File: src/rtl/irq_pending_ctrl_if.sv
// irq_pending_ctrl_if
//   Bundles the request/acknowledge bus of irq_pending_ctrl.
//   master : the request source / interrupt consumer (drives req, mask, ack, clr_overrun)
//   slave  : the pending controller (drives irq_valid, irq_id, pending, overrun)
//   req[3:0]        raw request lines, bit 3 highest priority
//   mask[3:0]       1 = channel masked (kept pending, not presented)
//   ack             consumer acknowledge of the presented id
//   clr_overrun     clears all overrun flags
//   irq_valid       an id is being presented
//   irq_id[1:0]     encoded presented channel
//   pending[3:0]    pending vector
//   overrun[3:0]    sticky lost-edge flags
interface irq_pending_ctrl_if;
  logic [3:0] req;
  logic [3:0] mask;
  logic       ack;
  logic       clr_overrun;
  logic       irq_valid;
  logic [1:0] irq_id;
  logic [3:0] pending;
  logic [3:0] overrun;

  modport master (
    output req, mask, ack, clr_overrun,
    input  irq_valid, irq_id, pending, overrun
  );

  modport slave (
    input  req, mask, ack, clr_overrun,
    output irq_valid, irq_id, pending, overrun
  );
endinterface

File: src/rtl/irq_pending_ctrl.sv
// irq_pending_ctrl
//   Captures four request lines into pending bits (rising-edge sticky when
//   EDGE=1, registered level when EDGE=0), flags lost edges as overruns and
//   presents the highest-priority unmasked pending channel to a consumer,
//   holding the presented id stable until it is acknowledged.
//   clk  : single clock, all state on rising edge
//   rst  : synchronous active-high reset, priority over all inputs
//   bus  : irq_pending_ctrl_if.slave (req/mask/ack/clr_overrun in,
//          irq_valid/irq_id/pending/overrun out, all outputs registered)
module irq_pending_ctrl #(
  parameter bit EDGE = 1'b1
) (
  input  logic               clk,
  input  logic               rst,
  irq_pending_ctrl_if.slave  bus
);

  typedef enum logic {
    IDLE    = 1'b0,
    PRESENT = 1'b1
  } state_t;

  state_t     r_state;
  state_t     w_state_nxt;

  logic [3:0] r_req_q;
  logic [3:0] r_pending;
  logic [3:0] r_overrun;
  logic [1:0] r_irq_id;

  logic [3:0] w_edge;
  logic [3:0] w_elig;
  logic [3:0] w_ack_clr;
  logic [3:0] w_ovr_set;
  logic [1:0] w_winner;
  logic       w_irq_valid;
  logic       w_load_id;
  logic       w_ack_take;

  assign w_edge = bus.req & ~r_req_q;
  assign w_elig = r_pending & ~bus.mask;

  // Fixed priority: iterate upward so the highest set bit is the last writer.
  always_comb begin
    w_winner = '0;
    for (int unsigned i = 0; i < 4; i++) begin
      if (w_elig[i]) w_winner = 2'(i);
    end
  end

  // State register
  always_ff @(posedge clk) begin
    if (rst) r_state <= IDLE;
    else     r_state <= w_state_nxt;
  end

  // Next-state logic
  always_comb begin
    w_state_nxt = r_state;
    unique case (r_state)
      IDLE:    if (w_elig != '0) w_state_nxt = PRESENT;
      PRESENT: if (bus.ack)      w_state_nxt = IDLE;
      default: w_state_nxt = IDLE;
    endcase
  end

  // Output / control decode
  always_comb begin
    w_irq_valid = (r_state == PRESENT);
    w_load_id   = (r_state == IDLE) && (w_elig != '0);
    w_ack_take  = (r_state == PRESENT) && bus.ack;
    w_ack_clr   = '0;
    if (w_ack_take) w_ack_clr[r_irq_id] = 1'b1;
  end

  // Overrun only when the bit stays pending through this edge, i.e. it is not
  // being acknowledged in the same cycle the new edge arrives.
  assign w_ovr_set = w_edge & r_pending & ~w_ack_clr;

  always_ff @(posedge clk) begin
    if (rst) begin
      r_req_q   <= '0;
      r_pending <= '0;
      r_overrun <= '0;
      r_irq_id  <= '0;
    end else begin
      r_req_q <= bus.req;
      if (EDGE) begin
        // Set has priority over the acknowledge clear.
        r_pending <= (r_pending & ~w_ack_clr) | w_edge;
        // A new overrun survives a simultaneous clear request.
        r_overrun <= (r_overrun & ~{4{bus.clr_overrun}}) | w_ovr_set;
      end else begin
        r_pending <= bus.req;
        r_overrun <= '0;
      end
      if (w_load_id) r_irq_id <= w_winner;
    end
  end

  assign bus.irq_valid = w_irq_valid;
  assign bus.irq_id    = r_irq_id;
  assign bus.pending   = r_pending;
  assign bus.overrun   = r_overrun;

endmodule

File: src/flat_wrapper.sv
// flat-port wrapper written by rule: the top's interface ports become plain ports
module irq_pending_ctrl_flat 
#(
  parameter bit EDGE = 1'b1
)
  (clk, rst, bus_req, bus_mask, bus_ack, bus_clr_overrun, bus_irq_valid, bus_irq_id, bus_pending, bus_overrun);
  irq_pending_ctrl_if bus_i ();
  input  logic clk;
  input  logic rst;
  input wire logic [$bits(bus_i.req)-1:0] bus_req;
  input wire logic [$bits(bus_i.mask)-1:0] bus_mask;
  input wire logic [$bits(bus_i.ack)-1:0] bus_ack;
  input wire logic [$bits(bus_i.clr_overrun)-1:0] bus_clr_overrun;
  output wire logic [$bits(bus_i.irq_valid)-1:0] bus_irq_valid;
  output wire logic [$bits(bus_i.irq_id)-1:0] bus_irq_id;
  output wire logic [$bits(bus_i.pending)-1:0] bus_pending;
  output wire logic [$bits(bus_i.overrun)-1:0] bus_overrun;
  assign bus_i.req = bus_req;
  assign bus_i.mask = bus_mask;
  assign bus_i.ack = bus_ack;
  assign bus_i.clr_overrun = bus_clr_overrun;
  assign bus_irq_valid = bus_i.irq_valid;
  assign bus_irq_id = bus_i.irq_id;
  assign bus_pending = bus_i.pending;
  assign bus_overrun = bus_i.overrun;
  irq_pending_ctrl #(.EDGE(EDGE)) u_core (.clk(clk), .rst(rst), .bus(bus_i));
endmodule
File: config.mk
export PLATFORM = ihp-sg13g2
export DESIGN_NAME = irq_pending_ctrl_flat
export DESIGN_NICKNAME = d
export VERILOG_FILES = /design/src/rtl/irq_pending_ctrl_if.sv /design/src/rtl/irq_pending_ctrl.sv /design/src/flat_wrapper.sv
export SDC_FILE = /design/constraint.sdc
export NUM_CORES = 1
export LEC_CHECK = 0
export BUFFER_PORTS_ARGS = -buffer_cell sg13g2_buf_4
export CAP_MARGIN = 20
export CELL_PAD_IN_SITES_DETAIL_PLACEMENT = 1
export CELL_PAD_IN_SITES_GLOBAL_PLACEMENT = 1
export CORE_UTILIZATION = 30
export DETAILED_ROUTE_END_ITERATION = 8
export PLACE_DENSITY = 0.74
export SLEW_MARGIN = 10
export SYNTH_ARGS = -nofsm -noshare
export SYNTH_HDL_FRONTEND = slang
export SYNTH_SLANG_ARGS = --single-unit
File: constraint.sdc
create_clock -name clk -period 1.4 [get_ports clk]
set_input_delay 0.21 -clock clk [delete_from_list [all_inputs] [get_ports clk]]
set_output_delay 0.21 -clock clk [all_outputs]
set_load 0.02 [all_outputs]
==> summary.txt, run 1 <==
Outcome
  – Outcome: complete, no violations

Critical path
  – R2R cell count: 4
  – Reg2reg end: u_core.bus.overrun[0]
  – Worst setup EP type: output port
  – Worst path arrival time: 660 ps
  – Worst R2R Setup Slack: 610 ps
  – R2R Path Start: u_core.bus.irq_id[0]
  – Worst-path fanout max: 6
  – Type of the worst setup path: register to output port
  – CP required: 1190 ps
  – Crit path launch type: register

Pwr
  – Tot Pwr: 917 uW
  – Pwr/cell area: 540 mW/mm^2
  – Leak: 135 nW
  – Worst vdd ir: 3.70 mV

Placement
  – Post-DP HPWL: 2020 um
  – Placed instance count: 103
  – GPL Wtd Cong: 0.460
  – I/O Buffers: 22

Yosys
  – Cell taking the most area after synthesis: dfrbpq_1
  – Post-synthesis xor/xnor area fraction: 0
  – Post-synthesis mux area share: 0
  – Synthesis warning total: 1
  – Synth Cell Area: 0.00122 mm^2
  – Cells after Synth: 66
  – Avg Synthesized Cell Area: 18.5 um^2
  – Distinct cells, synth: 14
  – Main combinational cell family by area after synthesis: simple AND/OR/NAND/NOR gates
  – Compound-cell area share of the yosys netlist: 0.149
  – Share of the synthesized area in the top cell type: 0.603
  – FF+latch count, synth: 15
  – Cell with the most instances after synthesis: dfrbpq_1
  – Sequential element share of the synthesized area: 0.603
  – Top FF cell, synth: dfrbpq_1
  – Top cells by count, synth: dfrbpq_1, nand2b_1, nor2b_1, o21ai_1, a21oi_1
  – Top cells by area, synth: dfrbpq_1, nand2b_1, nor2b_1
  – Simple-Gate Fraction of Synth Area: 0.223

Worst hold path
  – Min-Delay Endpoint: u_core.r_req_q[0]
  – Worst hold path type: primary input to register
  – Hold Path Origin: bus_req[0]
  – Hold Path Stages: 2

Cells and area
  – Finished Layout Cells: 109
  – Layout cell share with drive strength beyond 1: 0.284
  – FILL cells: 265
  – Final core occ: 0.443
  – Diodes inserted: 0
  – Nets@finish: 122
  – Syn-to-layout area delta: 39.3%

CTS
  – CTS H-tree depth: 2
  – CTS buffer count: 5
  – Hold buffers post-CTS: 0
  – Clock root buffer master: buf_2
  – Setup Fix Bufs, Post-CTS: 0
  – CTS tree: built
  – Clock latency on the worst-skew pair: 180 ps
  – Clock sinks: 15
  – CTS Buffer Depth: 2
  – Worst-path clk slew: 50 ps
  – PostCTS Resize Cnt: 0

Die
  – # Taps: 0
  – Core footprint: 0.00383 mm^2
  – Boundary Pins: 23
  – Die H: 98.8 um
  – Die ar.: 0.00975 mm^2
  – Initial Util: 0.318
  – DIE WIDTH: 98.8 um
  – Floorplan row count: 16

Route
  – DR vias/cell: 4.97
  – DRC Markers: 0
  – Pre-antenna DRT Iters: 2
  – Via count: 542
  – WL/cell: 22.6 um
  – Post-Route WL: 2460 um
  – Drt first-iter violations: 28
  – Antenna-violating nets left: 0

STA
  – Setup tns final: 0 ps
  – Clock Skews: 4.39 ps
  – Pins Over Slew Limit: 0
  – Fin crit share: 0.623
  – Achievable Freq: 1150 MHz
  – Max-slew headroom: 0.929
  – Final setup viols: 0
  – Tmin final: 872 ps
  – RSZ-0062 raised after global routing: false
  – Measured slew at the worst slew-check pin: 178 ps
  – Max-fanout violation count: 0
  – Final hold violations: 0

GRT
  – GRT Util Overall: 0.0393
  – Metal2 Track Usage GR: 0.0996
  – GRT busiest layer: Metal2
  – Initial antenna violation count: 0
  – Global route overflow: 0
  – GR Util Metal4: 0
  – Metal3 Resource Use GR: 0.0620
  – Largest net degree at the start of global routing: 9
  – Global-route wire length before repair: 3770 um
  – Vias in the first global route: 595

Job
  – Max_cap viols: 0
kinds of logic (layout without fill, tap and decap cells):
group,after synthesis,after routing
simple gates,27,27
compound gates,19,19
flops,15,15
buf+inv,4,33
other cells,1,15
final cells by class:
class                      count  area (um^2)  area share
multi-input combinational     46          454       0.267
sequential                    15          735       0.433
clock buffer                   5         45.4      0.0267
tie                           15          109      0.0641
clock inverter                 1         5.44     0.00321
inverter                       3         16.3     0.00962
timing repair buffer          24          334       0.197
how the worst max path moves through the flow:
stage | slack, ps | start | to
floorplan | 610 | u_core.bus.irq_valid | u_core.bus.overrun[0]
global placement | 550 | bus_ack | u_core.bus.overrun[1]
detailed placement | 530 | bus_mask[2] | u_core.bus.irq_id[0]
CTS | 530 | u_core.bus.irq_valid | bus_irq_valid
global route | 480 | u_core.bus.irq_valid | bus_irq_valid
finish | 530 | u_core.bus.irq_valid | bus_irq_valid
routing by layer:
layer,routed length (um),share of wire
Metal2,1290,0.52
Metal4,7,0.0028
Metal5,0,0
Metal3,1170,0.47
layout by cell type (no fill, tap or decap), types with 2 or more instances in the layout:
cell	n
a21oi_1	7
buf_1	2
buf_2	5
buf_4	22
dfrbpq_1	15
inv_1	4
nand2b_1	10
nand2b_2	4
nor2b_1	10
o21ai_1	10
tiehi	15
critical path, stage by stage, from the launching register on:
cell,delay (ps)
dfrbpq_1,210
buf_1,140
buf_4,130
power by group:
part | internal [mW] | total [mW] | switching, mW
Clock | 0.0727 | 0.171 | 0.0978
Sequential | 0.610 | 0.624 | 0.0137
Combinational | 0.0663 | 0.123 | 0.0564
state kept, by name, summed over array words and instances, names as in the netlist:
name and count:
u_core.bus.pending 4, u_core.bus.overrun 4, u_core.bus.irq_valid 1, u_core.bus.irq_id 2, u_core.r_req_q 4
per-stage QoR:
step	setup slack, ps	instance area (um^2)	hold WS (ps)
floorplan	607	1320	263
global route	476	1700	155
detailed placement	526	1650	321
global placement	555	1650	318
CTS	528	1700	170
finish	528	1700	177
Note: power is estimated with default switching activity, not from simulation.
==> inputs of run 2 (changes only) <==
--- a/config.mk
+++ b/config.mk
@@ -11,7 +11,7 @@
 export CELL_PAD_IN_SITES_GLOBAL_PLACEMENT = 1
 export CORE_UTILIZATION = 30
 export DETAILED_ROUTE_END_ITERATION = 8
-export PLACE_DENSITY = 0.74
+export PLACE_DENSITY = 0.76
 export SLEW_MARGIN = 10
 export SYNTH_ARGS = -nofsm -noshare
 export SYNTH_HDL_FRONTEND = slang
==> constraint.sdc (replaced) <==
create_clock -name clk -period 0.8 [get_ports clk]
set_input_delay 0.12 -clock clk [delete_from_list [all_inputs] [get_ports clk]]
set_output_delay 0.12 -clock clk [all_outputs]
set_load 0.02 [all_outputs]
==> run 2 against run 1 <==
Sequential share of layout area down 0.72 points. First-iteration DRC count up 11%. Cell area up 3.2%. Die area unchanged. Via count up 6.1%. Critical path type is now register to register. Largest cell class unchanged.
==> summary.txt, run 2 (same netlist as run 1, synthesis figures left out) <==
Critical path
  – Worst R2R Setup Slack: 3 ps (was 610 ps)
  – Worst-path cell chain: nand3_1, o21ai_1, buf_1, a21oi_2 (was buf_1, buf_4)
  – Type of the worst setup path: register to register (was register to output port)
  – First element of the critical path: u_core.bus.irq_valid (unchanged)
  – Crit path launch type: register (unchanged)
  – Worst setup EP type: register (was output port)
  – Worst-path fanout max: 4 (was 6)
  – R2R cell count: 4 (unchanged)
  – Worst path arrival time: 860 ps (was 660 ps)
  – Reg2reg end: u_core.bus.pending[3] (was u_core.bus.overrun[0])
  – CP max stage delay: 210 ps (about the same)
  – Critical path's slowest cell: dfrbpq_2 (was dfrbpq_1)
  – CP required: 860 ps (was 1190 ps)
  – R2R Path Start: u_core.bus.irq_valid (was u_core.bus.irq_id[0])

Die
  – # Taps: 0 (unchanged)
  – DIE WIDTH: 98.8 um (unchanged)
  – Floorplan row count: 16 (unchanged)
  – Initial Util: 0.318 (unchanged)
  – Core footprint: 0.00383 mm^2 (unchanged)
  – Die ar.: 0.00975 mm^2 (unchanged)
  – Boundary Pins: 23 (unchanged)
  – Die H: 98.8 um (unchanged)

Pwr
  – Clock share of power: 0.180 (was 0.186)
  – Worst vdd ir: 4.76 mV (was 3.70 mV)
  – Sw frac: 0.184 (was 0.183)
  – Leak: 130 nW (was 135 nW)
  – Sequential power share: 0.677 (was 0.680)
  – Tot Pwr: 1.63 mW (was 917 uW)
  – Pwr/cell area: 929 mW/mm^2 (was 540 mW/mm^2)
  – Pint: 1.33 mW (was 749 uW)
  – Net load switching power: 300 uW (was 168 uW)
  – Combinational share of power: 0.143 (was 0.134)

Placement
  – Place WS: 17.2 ps (was 526 ps)
  – GPL Wtd Cong: 0.454 (was 0.460)
  – I/O Buffers: 22 (unchanged)
  – Post-DP HPWL: 2160 um (was 2020 um)
  – Placed instance count: 105 (was 103)

Worst hold path
  – Hold Path Origin: bus_req[3] (was bus_req[0])
  – Hold Path Stages: 2 (unchanged)
  – Worst hold path type: primary input to register (unchanged)
  – Min-Delay Endpoint: u_core.r_req_q[3] (was u_core.r_req_q[0])

STA
  – Max-slew headroom: 0.936 (was 0.929)
  – PnR worst setup slack: 2.77 ps (was 528 ps)
  – RSZ-0062 raised after global routing: true (was false)
  – Minimum hold slack: 88.8 ps (was 177 ps)
  – Measured slew at the worst slew-check pin: 159 ps (was 178 ps)
  – Max-fanout violation count: 0 (unchanged)
  – Final setup viols: 0 (unchanged)
  – Tmin final: 797 ps
  – Pins Over Slew Limit: 0 (unchanged)
  – Clock Skews: 4.13 ps (was 4.39 ps)
  – Fin crit share: 0.997
  – Final hold violations: 0 (unchanged)
  – Achievable Freq: 1250 MHz

Route
  – Via count: 575 (was 542)
  – DRC Markers: 0 (unchanged)
  – WL/cell: 24.4 um (was 22.6 um)
  – Antenna-violating nets left: 0 (unchanged)
  – DR vias/cell: 5.04 (was 4.97)
  – Pre-antenna DRT Iters: 2 (unchanged)
  – Drt first-iter violations: 31 (was 28)
  – Post-Route WL: 2780 um (was 2460 um)

CTS
  – Clock sinks: 15 (unchanged)
  – Clock latency on the worst-skew pair: 180 ps (about the same)
  – CTS buffer count: 5 (unchanged)
  – CTS tree: built (unchanged)
  – Hold buffers post-CTS: 0 (unchanged)
  – CTS Buffer Depth: 2 (unchanged)
  – Clock root buffer master: buf_2 (unchanged)
  – Worst-path clk slew: 50 ps (about the same)
  – CTS H-tree depth: 2 (unchanged)

Cells and area
  – Layout cell share with drive strength beyond 1: 0.342 (was 0.284)
  – Finished Layout Cells: 114 (was 109)
  – Reg area: 746 um^2 (was 735 um^2)
  – Syn-to-layout area delta: 43.7% (was 39.3%)
  – Commonest non-fill, non-tap cell in the layout: buf_4 (unchanged)
  – Diodes inserted: 0 (unchanged)
  – Most frequent cells in the layout: buf_4, tiehi, nand2b_1, o21ai_1, nor2b_1 (was buf_4, dfrbpq_1, tiehi)
  – FILL cells: 271 (was 265)
  – Multi-input logic area: 459 um^2 (was 454 um^2)
  – Nets@finish: 127 (was 122)
  – Final core occ: 0.457 (was 0.443)

GRT
  – Vias in the first global route: 619 (was 595)
  – Global-route wire length before repair: 4230 um (was 3770 um)
  – GR Util Metal4: 0 (unchanged)
  – Metal3 Resource Use GR: 0.0693 (was 0.0620)
  – Metal2 Track Usage GR: 0.111 (was 0.0996)
  – Initial antenna violation count: 0 (unchanged)
  – Global route overflow: 0 (unchanged)
  – GRT busiest layer: Metal2 (unchanged)
  – Largest net degree at the start of global routing: 8 (was 9)
  – GRT Util Overall: 0.0439 (was 0.0393)

Outcome
  – Outcome: complete, no violations (unchanged)

Job
  – Max_cap viols: 0 (unchanged)
## run 2: cell types whose count changed in the layout (fill, tap and decap cells not counted)
cell	before	now
a21oi_1	7	6
buf_2	5	6
dfrbpq_1	15	9
a21oi_2	0	1
dfrbpq_2	0	6
buf_1	2	6
## run 2: per-layer routing
layer / wire (um) / up-vias
Metal3: 1230 / 6
Metal4: 24 / 0
Metal2: 1520 / 255
Metal1: - / 314
Metal5: 0 / -
## run 2: layout make-up
class | instances | share of cell area
clock inverters | 1 | 0.00311
flip-flops and latches | 15 | 0.425
tie cells | 15 | 0.0621
multi-input cells | 46 | 0.262
clock buffers | 5 | 0.0259
inverters | 3 | 0.00932
repair buffers | 29 | 0.212
## run 2: per-stage QoR
step	instance area [um^2]	setup TNS [ps]
after global routing	1750	-217
after CTS	1720	-3.64
after floorplan	1320	0
after global placement	1660	0
final	1750	0
after detailed placement	1660	0
## run 2: worst max path at each step
stage                     slack [ps]                    end
final                              3  u_core.bus.pending[3]
after global routing             -70  u_core.bus.pending[3]
after CTS                         -4  u_core.bus.overrun[3]
after detailed placement          20   u_core.bus.irq_valid
after global placement            20   u_core.bus.irq_id[0]
after floorplan                    7  u_core.bus.overrun[0]
## run 2: what timing repair did
item | in CTS | in global routing
setup buffers | 0 | 3
pin swaps | 2 | 3
endpoints found under the setup margin | 2 | 8
resized for setup | 2 | 5
gates cloned | 0 | 0
## run 2: critical path, delay by kind of cell, from the launching register on
kind            cells  cell delay [ps]
compound gates      2              230
simple gates        1              130
flops               1              210
buf+inv             1              120
## run 2: power by group through the flow
stage          logic [mW]  registers (mW)  clock network, mW
2_1_floorplan      0.0883            1.13                  0
3_3_place_gp        0.216            1.10                  0
3_5_place_dp        0.222            1.11                  0
4_1_cts             0.224            1.10              0.302
5_1_grt             0.255            1.10              0.343
6_report            0.233            1.10              0.293
